===== src/rtl/nunchuck_input_conditioner.sv =====
// nunchuck_input_conditioner
//   Per-player front end between nunchuckDriver and game_state_updater.
//   Synchronises and debounces the Z/C buttons, edge-detects the VGA vsync
//   (foreign clock domain) and, once per frame, publishes a coherent snapshot:
//   dead-zoned, clamped signed stick velocities plus button presses latched
//   since the previous frame.
//
// Ports
//   clkin       in   system clock (same domain as nunchuckDriver)
//   rst         in   asynchronous reset, active-low
//   vsync       in   VGA vsync, active-low pulse, asynchronous to clkin
//   stick_x/y   in   raw 8-bit stick position (same clock domain, not synced)
//   z_in, c_in  in   raw buttons, 1 = pressed
//   frame_tick  out  one-cycle pulse; snapshot outputs change in this cycle
//   vel_x/y     out  signed VEL_W-bit velocity for the frame
//   z/c_level   out  debounced button level (continuous)
//   z/c_press   out  one-cycle pulse on debounced 0->1
//   z/c_frame   out  button pressed at least once during the previous frame
module nunchuck_input_conditioner #(
  parameter int CENTER          = 128,
  parameter int DEADZONE        = 16,
  parameter int SHIFT           = 3,
  parameter int MAX_SPEED       = 7,
  parameter int VEL_W           = 4,
  parameter int DEBOUNCE_CYCLES = 250000
) (
  input  logic                    clkin,
  input  logic                    rst,
  input  logic                    vsync,
  input  logic [7:0]              stick_x,
  input  logic [7:0]              stick_y,
  input  logic                    z_in,
  input  logic                    c_in,
  output logic                    frame_tick,
  output logic signed [VEL_W-1:0] vel_x,
  output logic signed [VEL_W-1:0] vel_y,
  output logic                    z_level,
  output logic                    c_level,
  output logic                    z_press,
  output logic                    c_press,
  output logic                    z_frame,
  output logic                    c_frame
);

  localparam int CNT_W = (DEBOUNCE_CYCLES > 1) ? $clog2(DEBOUNCE_CYCLES) : 1;
  localparam logic [CNT_W-1:0] CNT_LAST = CNT_W'(DEBOUNCE_CYCLES - 1);

  // Offset from rest, dead zone, scale, clamp; magnitude is computed before
  // the sign is reapplied so the mapping is symmetric and never yields -0.
  function automatic logic signed [VEL_W-1:0] stick_to_vel(input logic [7:0] raw);
    int off;
    int mag;
    int m;
    off = int'(raw) - CENTER;
    mag = (off < 0) ? -off : off;
    if (mag <= DEADZONE) begin
      m = 0;
    end else begin
      m = (mag - DEADZONE) >>> SHIFT;
      if (m > MAX_SPEED) m = MAX_SPEED;
    end
    return (off < 0) ? VEL_W'(-m) : VEL_W'(m);
  endfunction

  // Button vectors are indexed {c, z}.
  logic [1:0]             btn_s1_q, btn_s2_q;
  logic [1:0]             stable_q, stable_d;
  logic [CNT_W-1:0]       cnt_q [2];
  logic [CNT_W-1:0]       cnt_d [2];
  logic [1:0]             press_q, press_d;
  logic [1:0]             sticky_q, sticky_d;
  logic [1:0]             frame_q, frame_d;
  logic                   vs1_q, vs2_q, vs3_q;
  logic                   tick_q, tick_d;
  logic [VEL_W-1:0]       velx_q, velx_d, vely_q, vely_d;

  always_comb begin
    stable_d = stable_q;
    cnt_d    = cnt_q;
    press_d  = '0;
    for (int i = 0; i < 2; i++) begin
      if (btn_s2_q[i] == stable_q[i]) begin
        cnt_d[i] = '0;
      end else if (cnt_q[i] == CNT_LAST) begin
        cnt_d[i]    = '0;
        stable_d[i] = btn_s2_q[i];
        press_d[i]  = btn_s2_q[i];
      end else begin
        cnt_d[i] = cnt_q[i] + CNT_W'(1);
      end
    end
  end

  // Falling vsync seen on the synchronised copy; s3 only delays s2.
  assign tick_d = ~vs2_q & vs3_q;

  // A press pulse present at the tick edge is folded into the frame being
  // published, and the sticky flag restarts empty for the next frame.
  always_comb begin
    sticky_d = tick_d ? 2'b00 : (sticky_q | press_q);
    frame_d  = tick_d ? (sticky_q | press_q) : frame_q;
    velx_d   = tick_d ? stick_to_vel(stick_x) : velx_q;
    vely_d   = tick_d ? stick_to_vel(stick_y) : vely_q;
  end

  always_ff @(posedge clkin or negedge rst) begin
    if (!rst) begin
      btn_s1_q <= '0;
      btn_s2_q <= '0;
      stable_q <= '0;
      cnt_q[0] <= '0;
      cnt_q[1] <= '0;
      press_q  <= '0;
      sticky_q <= '0;
      frame_q  <= '0;
      // Idle-high vsync history so reset release cannot look like a fall.
      vs1_q    <= 1'b1;
      vs2_q    <= 1'b1;
      vs3_q    <= 1'b1;
      tick_q   <= 1'b0;
      velx_q   <= '0;
      vely_q   <= '0;
    end else begin
      btn_s1_q <= {c_in, z_in};
      btn_s2_q <= btn_s1_q;
      stable_q <= stable_d;
      cnt_q    <= cnt_d;
      press_q  <= press_d;
      sticky_q <= sticky_d;
      frame_q  <= frame_d;
      vs1_q    <= vsync;
      vs2_q    <= vs1_q;
      vs3_q    <= vs2_q;
      tick_q   <= tick_d;
      velx_q   <= velx_d;
      vely_q   <= vely_d;
    end
  end

  assign frame_tick = tick_q;
  assign vel_x      = velx_q;
  assign vel_y      = vely_q;
  assign z_level    = stable_q[0];
  assign c_level    = stable_q[1];
  assign z_press    = press_q[0];
  assign c_press    = press_q[1];
  assign z_frame    = frame_q[0];
  assign c_frame    = frame_q[1];

endmodule


===== config.mk =====
export PLATFORM = asap7
export DESIGN_NAME = nunchuck_input_conditioner
export DESIGN_NICKNAME = d
export VERILOG_FILES = /design/src/rtl/nunchuck_input_conditioner.sv
export SDC_FILE = /design/constraint.sdc
export NUM_CORES = 1
export LEC_CHECK = 0
export ABC_CLOCK_PERIOD_IN_PS = 200
export CAP_MARGIN = 20
export CORE_MARGIN = 1.2
export CORE_UTILIZATION = 57
export CORNER = BC
export DETAILED_ROUTE_END_ITERATION = 10
export DONT_BUFFER_PORTS = 1
export PLACE_DENSITY = 0.83
export SLEW_MARGIN = 40
export SYNTH_ARGS = -nofsm -noshare
export SYNTH_HDL_FRONTEND = slang
export SYNTH_SLANG_ARGS = --single-unit

===== constraint.sdc =====
# times in ps, capacitances in fF
create_clock -name clkin -period 200 [get_ports clkin]
set_clock_uncertainty 10 [all_clocks]
set_input_delay 30 -clock clkin [delete_from_list [all_inputs] [get_ports clkin]]
set_output_delay 30 -clock clkin [all_outputs]
set_load 2 [all_outputs]

# Yosys cells after proc, flatten, opt, wreduce, memory -nomap -nowiden
# Index checks and enable logic that the tools add are counted.
# op_classes
n_lt_le_gt_ge,6
div_mod_pow,0
muxes,17
n_addsub,10
n_shift,0
bitwise,5
eq_ne,4
n_reduce_logical,2
n_mul,0
# ops
op,n
two-way mux 18 bit,4
<= comparator 32 x 6 -> 1 bit (second input constant),2
two-way mux 32 bit,2
negation 9 -> 32 bit,2
subtractor 32 x 6 -> 32 bit (second input constant),2
greater-than comparator 29 x 4 -> 1 bit (second input constant),2
adder 18 x 1 -> 18 bit (second input constant),2
== test 18 bit (second input constant),2
two-way mux 4 bit,6
less-than comparator 9 x 1 -> 1 bit (second input constant),2
subtractor 8 x 8 -> 9 bit (second input constant),2
negation 4 bit,2
two-way mux 1 bit,4
AND reduction 2 bit,2
NOT 1 bit,3
== test 1 bit,2
two-way mux 2 bit,1
bitwise OR 2 bit,1
AND 1 bit,1
# word_totals
ff_bits,60
word_cells,59
ram_bits,0
out_inout_bits,15
input_bits,21
latchBits,0
mem_count,0
mem_bits_ro,0

# Logic depth before layout (Yosys ltp)
# Gate-level depths: netlist of the first run.
# logic_depth
depth_word,9
depth_mapped,6
depth_no_buf,5

# Least setup slack after synthesis of the first run
# No wires, ideal clock.
# synth_timing
kind,register to register
start,register cnt_q[0] (netlist name)
end,register cnt_q[10] (netlist name)
path_slack_ps,5.6
required_time_ps,175.4
setup_ps,14.6
path_buffers,1
path_stages_with_launch,6
arrival_ps,169.8
synth_period_minus_slack_ps,194.4
cell_sequence,DFFASRHQNx1 -> OR5x1 -> BUFx6f -> OR3x1 -> XOR2x2 -> AND2x2
# synth_rtl
item,line_no,source
start: declaration,68,logic [CNT_W-1:0] cnt_q [2];
start signal: assignment,127,cnt_q <= cnt_d;

==> results of run 1 <==
routing by layer:
layer / vias up / wire (µm) / track usage (%)
M7: - / 0 / 0
M2: 1865 / 297 / 17.3
M4: 19 / 77 / 2.27
M5: 0 / 22 / 2.43
M6: 0 / 0 / 0
M1: 1275 / - / -
M3: 178 / 446 / 16.5
through the flow:
stage	setup slack (ps)	hold WS, ps	power [mW]	instances
after global placement	13.4	4.27	0.413	454
after global routing	3.24	0.480	0.770	503
after CTS	7.59	0.0770	0.740	495
final	7.84	2.68	0.745	503
after detailed placement	9.85	4.18	0.414	454
after floorplan	5.60	-5.79	0.410	381
how the worst max path moves through the flow:
stage | startpoint | end | slack [ps] | cells past startpoint
floorplan | cnt_q[0]$_DFF_PN0_ | cnt_q[10]$_DFF_PN0_ | 6 | 5
global placement | cnt_q[0]$_DFF_PN0_ | cnt_q[10]$_DFF_PN0_ | 13 | 4
detailed placement | cnt_q[1]$_DFF_PN0_ | cnt_q[10]$_DFF_PN0_ | 10 | 4
CTS | cnt_q[1]$_DFF_PN0_ | cnt_q[10]$_DFF_PN0_ | 8 | 4
global route | cnt_q[2]$_DFF_PN0_ | cnt_q[10]$_DFF_PN0_ | 3 | 4
finish | cnt_q[0]$_DFF_PN0_ | cnt_q[10]$_DFF_PN0_ | 8 | 4
kinds of logic (layout without fill, tap and decap cells):
group	after synthesis	after routing	synth area share (%)
AOI/OAI and AO/OA	54	54	15.0
buffers and inverters	63	119	6.96
other	1	60	0.0908
xor gates and xnor gates	13	13	4.33
adders and majority gates	2	2	0.545
DFF	60	60	47.2
and+or+nand+nor	129	129	25.9
cell usage after synthesis (2+ instances only):
cell type / number / share of area, %
AND2x2: 14 / 2.5
AND3x1: 16 / 2.9
AND4x1: 17 / 3.6
AND4x2: 4 / 0.97
AND5x1: 4 / 0.97
AO21x1: 9 / 1.6
AO31x2: 6 / 2.9
AO32x1: 2 / 0.48
AOI211x1: 5 / 1.8
AOI21x1: 10 / 2.4
BUFx2: 12 / 1.8
BUFx6f: 2 / 0.61
DFFASRHQNx1: 60 / 47
INVx1: 48 / 4.4
MAJx2: 2 / 0.54
NAND2x1: 11 / 2.0
NOR2x1: 13 / 2.4
NOR3x1: 4 / 1.3
OA211x2: 5 / 1.2
OA21x2: 2 / 0.42
OA31x2: 2 / 0.91
OAI21x1: 12 / 2.9
OR2x2: 5 / 0.91
OR3x1: 22 / 4.0
OR4x1: 12 / 2.5
OR5x1: 2 / 0.48
XNOR2x2: 5 / 1.7
XOR2x2: 8 / 2.7
tightest hold or removal path: cells and delay by family:
family	cells	cell delay [ps]
AO/OA/AOI/OAI	2	29
AND/OR/NAND/NOR	1	13
cell type report:
cell class	instances	share of cell area, %
clock buffer	11	1.84
clock inverter	5	0.707
inverter	48	3.64
multi-input combinational	198	38.2
sequential	60	39.4
tap	66	3.33
tie	60	4.55
timing repair buffer	55	8.34
layout by cell type, fill, tap and decap left out, types with 3 or more instances in the layout:
| cell | count |
|---|---|
| AND2x2 | 14 |
| AND3x1 | 16 |
| AND4x1 | 17 |
| AND4x2 | 4 |
| AND5x1 | 4 |
| AO21x1 | 9 |
| AO31x2 | 6 |
| AOI211x1 | 5 |
| AOI21x1 | 10 |
| BUFx2 | 39 |
| BUFx3 | 22 |
| DFFASRHQNx1 | 60 |
| INVx1 | 48 |
| INVx4 | 3 |
| NAND2x1 | 11 |
| NOR2x1 | 13 |
| NOR3x1 | 4 |
| OA211x2 | 5 |
| OAI21x1 | 12 |
| OR2x2 | 5 |
| OR3x1 | 22 |
| OR4x1 | 12 |
| TIEHIx1 | 60 |
| XNOR2x2 | 5 |
| XOR2x2 | 8 |
power groups by stage:
stage / logic (mW) / clock network, mW / registers (mW)
after global placement: 0.0922 / 0 / 0.320
after CTS: 0.118 / 0.310 / 0.312
final: 0.127 / 0.307 / 0.311
after global routing: 0.134 / 0.324 / 0.312
after floorplan: 0.0871 / 0 / 0.323
after detailed placement: 0.0936 / 0 / 0.321
registers in the layout, summed over array words and instances, names as in the netlist:
signal	cells
cnt_q	36
frame_tick	1
vs2_q	1
vs1_q	1
stable_q	2
vs3_q	1
vel_x	4
vel_y	4
btn_s2_q	2
sticky_q	2
btn_s1_q	2
frame_q	2
press_q	2
repair_timing:
item                                    in CTS  in global routing
endpoints found under the setup margin       0                  0
hold buffers                                25                  5
endpoints found under the hold margin       71                 30
==> impl_metrics.toml, run 1 <==
[worst_hold_path]
hp-start = "stick_y[6]"
worstHoldEndpoint = "vel_y[1]$_DFFE_PN0P_"
min_path_cells = 3
hold_class = "in2reg"

[floorplanning]
dieArea_um2 = 134
die_w_um = 11.6
die_y_um = 11.6
core_um2 = 81.3
initial_utilization_pct = 59.3
rows = 33
pin_count = 36

[critical_path]
rr_worst_depth = 4
r2r_setup_slack_ps = 8
reg2reg_from = "cnt_q[0]$_DFF_PN0_"
crit_type = "reg2reg"
critPathSlowestCell = "OR5x1"
cp.required_ps = 224
start_kind = "flop"
worstPathCellList = "OR5x1 -> OR3x1 -> XOR2x2 -> AND2x2"
critPathCaptureType = "flop"
r2r-end = "cnt_q[10]$_DFF_PN0_"
arrival_ps = 217
path_max_fanout = 7
worstPathBufferInverterCount = 0
crit_family = "simple AND/OR/NAND/NOR gates"
max_stage_delay_ps = 50

[global_routing]
grt_first_pass_wirelength_um = 1430
gr-total-overflow = 0
grtUsageTotal_pct = 7.87
grt_pass1_vias = 3144
grt_max_degree = 61

[synthesis]
syn_area_um2 = 48.2
ys.flop_type = "DFFASRHQNx1"
seq_area_frac_synth_pct = 47.2
async_reset_ff_share_pct = 100
ys_ff_latch = 60
syn_inst = 322
ys_warn_count = 1
synthDistinctLibCells = 36
avgSynthCellArea_um2 = 0.150

[place]
place_area_um2 = 53.4
hpwlAfterDp_um = 615
portBuffers = 0
gp_congestion = 0.589

[power]
power.density_nw_per_um2 = 12900
p_leak_nw = 27.4
switching_share_pct = 34.2
pwr-share-clk_pct = 41.2
pwr-share-comb_pct = 17.0
switching_power_mw = 0.255
irDropWorstVdd_v = 0.00528
power_frac_seq_pct = 41.8
p_int_mw = 0.490

[clocking]
cts_resized = 0
post-cts-setup-buffers = 0
cts_sinks = 60
clk_pin_slew_ps = 25
clk-insertion-delay-late_ps = 45
cts_buffers = 9
clockBufferDepth = 2
cts_tree = "done"
cts-root-buf = "BUFx2"
htree_levels = 3

[timing]
setup-violations-final = 0
drv_slew = 0
slew_headroom_pct = 79.8
timing.final.crit_share_pct = 96.1
min_period_ps = 192
max_freq_ghz = 5.20
timing.setup.tns_ps = 0
hold_viol = 0
worst_pin_slew_ps = 64.6
rsz0062_at_grt = "false"

[detailed_routing]
viasPerCell = 6.63
wl_per_cell_um = 1.68
via_count = 3337
drtIter0Drc = 100
drtAntennaViolNets = 0
first_pass_iters = 2
drc = 0
routed_wl_um = 844

[cells_and_area]
final_core_util_pct = 71.0
drive_gt1_share_pct = 29.3
finalNetCount = 453
antenna_cells = 0
area_delta_synth_final_pct = 19.8
fill_cells = 368
final_area_um2 = 57.7
regArea_um2 = 22.7
multi_input_area_um2 = 22.0

[job]
maxCapViolations = 0

[run_status]
status = "finished clean"
Note: power is estimated with default switching activity, not from simulation.
==> run 2, diff against run 1 <==
--- a/config.mk
+++ b/config.mk
@@ -12,7 +12,8 @@
 export CORNER = BC
 export DETAILED_ROUTE_END_ITERATION = 10
 export DONT_BUFFER_PORTS = 1
-export PLACE_DENSITY = 0.83
+export GPL_ROUTABILITY_DRIVEN = 0
+export PLACE_DENSITY = 0.8
 export SLEW_MARGIN = 40
 export SYNTH_ARGS = -nofsm -noshare
 export SYNTH_HDL_FRONTEND = slang
==> impl_metrics.toml, run 2 (synthesis results as in run 1) <==
[detailed_routing]
first_pass_iters = 4
via_count = 3306
drtAntennaViolNets = 0
wl_per_cell_um = 1.67
viasPerCell = 6.64
routed_wl_um = 831
drc = 0
drtIter0Drc = 91

[clocking]
cts_buffers = 9
cts_sinks = 60
clk_pin_slew_ps = 23
clk-insertion-delay-late_ps = 45
cts-root-buf = "BUFx2"
cts_tree = "done"
clockBufferDepth = 2
htree_levels = 3

[timing]
whs_ps = -1.66
rsz0062_at_grt = "false"
timing.final.crit_share_pct = 96.4
drv_slew = 0
hold_viol = 2
timing.setup.tns_ps = 0
max_freq_ghz = 5.19
worst_pin_slew_ps = 151
slew_headroom_pct = 52.9
min_period_ps = 193
setup-violations-final = 0

[global_routing]
grtUsageTotal_pct = 7.80
grt_first_pass_wirelength_um = 1410
grt_max_degree = 61
gr-usage-m4_pct = 1.74
use_m2_pct = 17.6
gr-total-overflow = 0
grt_use_m3_pct = 16.2
busiest_layer = "M2"
grt_pass1_vias = 3117

[cells_and_area]
largest_reg_flops = 36
drive_gt1_share_pct = 28.5
area_delta_synth_final_pct = 18.5
top_register = "cnt_q"
final_area_um2 = 57.1
fin_cells = 498
finalNetCount = 448
antenna_cells = 0
layout_common_cells = "DFFASRHQNx1, TIEHIx1, INVx1, BUFx2, OR3x1"

[run_status]
status = "finished with violations"
violations = "hold timing"

[floorplanning]
pin_count = 36
die_w_um = 11.6
rows = 33
core_um2 = 81.3
die_y_um = 11.6
dieArea_um2 = 134
initial_utilization_pct = 59.3

[power]
power.density_nw_per_um2 = 13700
irDropWorstVdd_v = 0.00385
p_leak_nw = 26.7

[critical_path]
arrival_ps = 215
r2r_setup_slack_ps = 7
critPathCaptureType = "flop"
cp.required_ps = 222
start_kind = "flop"
crit_type = "reg2reg"
path_max_fanout = 7

[worst_hold_path]
hold_class = "in2async"

[job]
maxCapViolations = 0

[place]
hpwlAfterDp_um = 587
place_area_um2 = 53.2
dpl.cell_count = 452
portBuffers = 0
[run 2: area by class of cell]
type                    count  area, µm²
flip-flops and latches     60       22.7
repair buffers             50       3.95
inverters                  48       2.10
clock buffers              14       1.55
well taps                  66       1.92
clock inverters             2      0.160
tie cells                  60       2.62
multi-input cells         198       22.0
fillers                   403       24.2
[run 2: timing repair]
| action | 4_1_cts | 5_1_grt |
|---|---|---|
| resized for setup | 0 | 0 |
| endpoints found under the hold margin | 71 | 18 |
| setup buffers | 0 | 0 |
| hold buffers | 25 | 5 |
[run 2: final timing paths]
check                                        to  cells past startpoint           startpoint
hold reg to reg                 vs2_q$_DFF_PN1_                      1      vs1_q$_DFF_PN1_
min in group clkin         vel_y[1]$_DFFE_PN0P_                      3           stick_y[4]
max in group asynchronous       vs1_q$_DFF_PN1_                      2                  rst
hold / removal             vel_x[3]$_DFFE_PN0P_                      2                  rst
setup reg to reg            cnt_q[35]$_DFF_PN0_                      4  cnt_q[19]$_DFF_PN0_
setup / recovery            cnt_q[35]$_DFF_PN0_                      4  cnt_q[19]$_DFF_PN0_
[run 2: power breakdown]
group | leakage, nW | switching, mW | internal, mW
Sequential | 6.32 | 0.00832 | 0.303
Clock | 1.31 | 0.168 | 0.183
Combinational | 19.0 | 0.0683 | 0.0519
[run 2: layer usage]
layer,vias to the layer above,share of wire [%],wire length [µm]
M4,18,9.3,77
M1,1265,-,-
M3,202,51,424
M7,-,0,0
M2,1821,37,305
M5,0,3.0,25
M6,0,0,0
[run 2: through the flow]
| stage | worst slack, ps | power (mW) | hold slack (ps) | utilization, % |
|---|---|---|---|---|
| 2_1_floorplan | 5.60 | 0.410 | -5.79 | - |
| 3_3_place_gp | 14.7 | 0.413 | 4.30 | 65.4 |
| 3_5_place_dp | 11.0 | 0.414 | 4.20 | 65.4 |
| 4_1_cts | 7.68 | 0.781 | 0.165 | 69.8 |
| 5_1_grt | 2.84 | 0.809 | 0.927 | 70.2 |
| 6_report | 7.22 | 0.784 | -1.66 | 70.2 |
[run 2: worst max-delay path: stages, from the launching register on]
cell	delay (ps)
DFFASRHQNx1	46
OR4x1	46
NOR3x1	32
AO31x2	19
AND4x2	25
==> run 3, diff against run 2 <==
--- a/config.mk
+++ b/config.mk
@@ -13,6 +13,7 @@
 export DETAILED_ROUTE_END_ITERATION = 10
 export DONT_BUFFER_PORTS = 1
 export GPL_ROUTABILITY_DRIVEN = 0
+export HOLD_SLACK_MARGIN = 5.0
 export PLACE_DENSITY = 0.8
 export SLEW_MARGIN = 40
 export SYNTH_ARGS = -nofsm -noshare
==> impl_metrics.toml, run 3 (synthesis results as in run 1) <==
[critical_path]
cp.required_ps = 222
arrival_ps = 215
crit_type = "reg2reg"
start_kind = "flop"
critPathCaptureType = "flop"
path_max_fanout = 7

[power]
irDropWorstVdd_v = 0.00384
power.density_nw_per_um2 = 13800
switching_share_pct = 31.4
pwr-share-clk_pct = 44.7
pwr-share-comb_pct = 15.7
p_leak_nw = 26.8
p_int_mw = 0.540
power_frac_seq_pct = 39.6
switching_power_mw = 0.247

[timing]
rsz0062_at_grt = "false"
worst_pin_slew_ps = 150
timing.setup.tns_ps = 0
hold_viol = 2
max_freq_ghz = 5.18
whs_ps = -1.27
setup-violations-final = 0
slew_headroom_pct = 53.0
drv_slew = 0
timing.final.crit_share_pct = 96.5
min_period_ps = 193

[floorplanning]
core_um2 = 81.3
die_w_um = 11.6
dieArea_um2 = 134
die_y_um = 11.6
pin_count = 36
initial_utilization_pct = 59.3
rows = 33

[detailed_routing]
viasPerCell = 6.67
drt-m2-wl_um = 302
routed_wl_um = 828
drc = 0
first_pass_iters = 4
drtAntennaViolNets = 0
wl_m3_um = 425
dr_wl_m4_um = 77
wl_per_cell_um = 1.66
drtIter0Drc = 85
via_count = 3334

[cells_and_area]
finalNetCount = 450
top_register = "cnt_q"
fin_cells = 500
drive_gt1_share_pct = 28.8
area_delta_synth_final_pct = 18.8
antenna_cells = 0
largest_reg_flops = 36
layout_common_cells = "DFFASRHQNx1, TIEHIx1, INVx1, BUFx2, OR3x1"

[clocking]
post-cts-setup-buffers = 0
hold_buffers = 31
cts_buffers = 9
cts_sinks = 60
clockBufferDepth = 2
cts_resized = 0
htree_levels = 3
cts-root-buf = "BUFx2"
clk_pin_slew_ps = 23
cts_tree = "done"
clk-insertion-delay-late_ps = 45

[job]
maxCapViolations = 0

[place]
portBuffers = 0
hpwlAfterDp_um = 587
dpl.cell_count = 452

[global_routing]
grt_pass1_vias = 3124
grtUsageTotal_pct = 7.82
gr-total-overflow = 0
grt_max_degree = 61
grt_first_pass_wirelength_um = 1410

[run_status]
violations = "hold timing"
status = "finished with violations"

[worst_hold_path]
hold_class = "in2async"
## run 3: cell types whose count changed in the layout (fill, tap and decap cells not counted), sizes merged
cell	delta
BUF	+2
## run 3: metrics by stage
stage / worst slack (ps) / power, mW / utilization [%] / instance area [µm²]
after floorplan: 5.60 / 0.410 / - / 50.8
after global placement: 14.7 / 0.413 / 65.4 / 53.2
after detailed placement: 11.0 / 0.414 / 65.4 / 53.2
after CTS: 7.68 / 0.787 / 70.3 / 57.2
after global routing: 2.84 / 0.812 / 70.4 / 57.2
final: 6.96 / 0.788 / 70.4 / 57.2
## run 3: power groups by stage
stage	sequential [mW]	combinational (mW)	clock (mW)
final	0.312	0.124	0.352
after global routing	0.313	0.131	0.368
after CTS	0.312	0.123	0.352
after detailed placement	0.321	0.0933	0
after global placement	0.321	0.0924	0
after floorplan	0.323	0.0871	0
## run 3: path summary, 6_finish.rpt
check	depth (start not counted)	startpoint	to	slack, ps
max	4	cnt_q[19]$_DFF_PN0_	cnt_q[35]$_DFF_PN0_	7
min in group clkin	4	z_in	btn_s1_q[0]$_DFF_PN0_	7
max reg2reg	4	cnt_q[19]$_DFF_PN0_	cnt_q[35]$_DFF_PN0_	7
min reg2reg	1	vs1_q$_DFF_PN1_	vs2_q$_DFF_PN1_	20
max in group asynchronous	2	rst	vs1_q$_DFF_PN1_	116
min	2	rst	vel_x[3]$_DFFE_PN0P_	-1
## run 3: worst max-delay path: stages (launching register included)
cell         delay [ps]
DFFASRHQNx1          46
OR4x1                46
NOR3x1               33
AO31x2               19
AND4x2               25
## run 3: area by class of cell
class	instances	area, µm²
repair buffers	52	4.10
multi-input cells	198	22.0
clock buffers	14	1.55
clock inverters	2	0.160
inverters	48	2.10
tie cells	60	2.62
flip-flops and latches	60	22.7
well taps	66	1.92
fillers	400	24.1
## run 3: metal layers
metal,global-route usage (%),vias up,share of wire (%)
M2,17.8,1834,36
M5,2.58,2,2.8
M1,-,1269,-
M7,0,-,0
M4,1.59,18,9.3
M6,0,2,0
M3,16.2,209,51
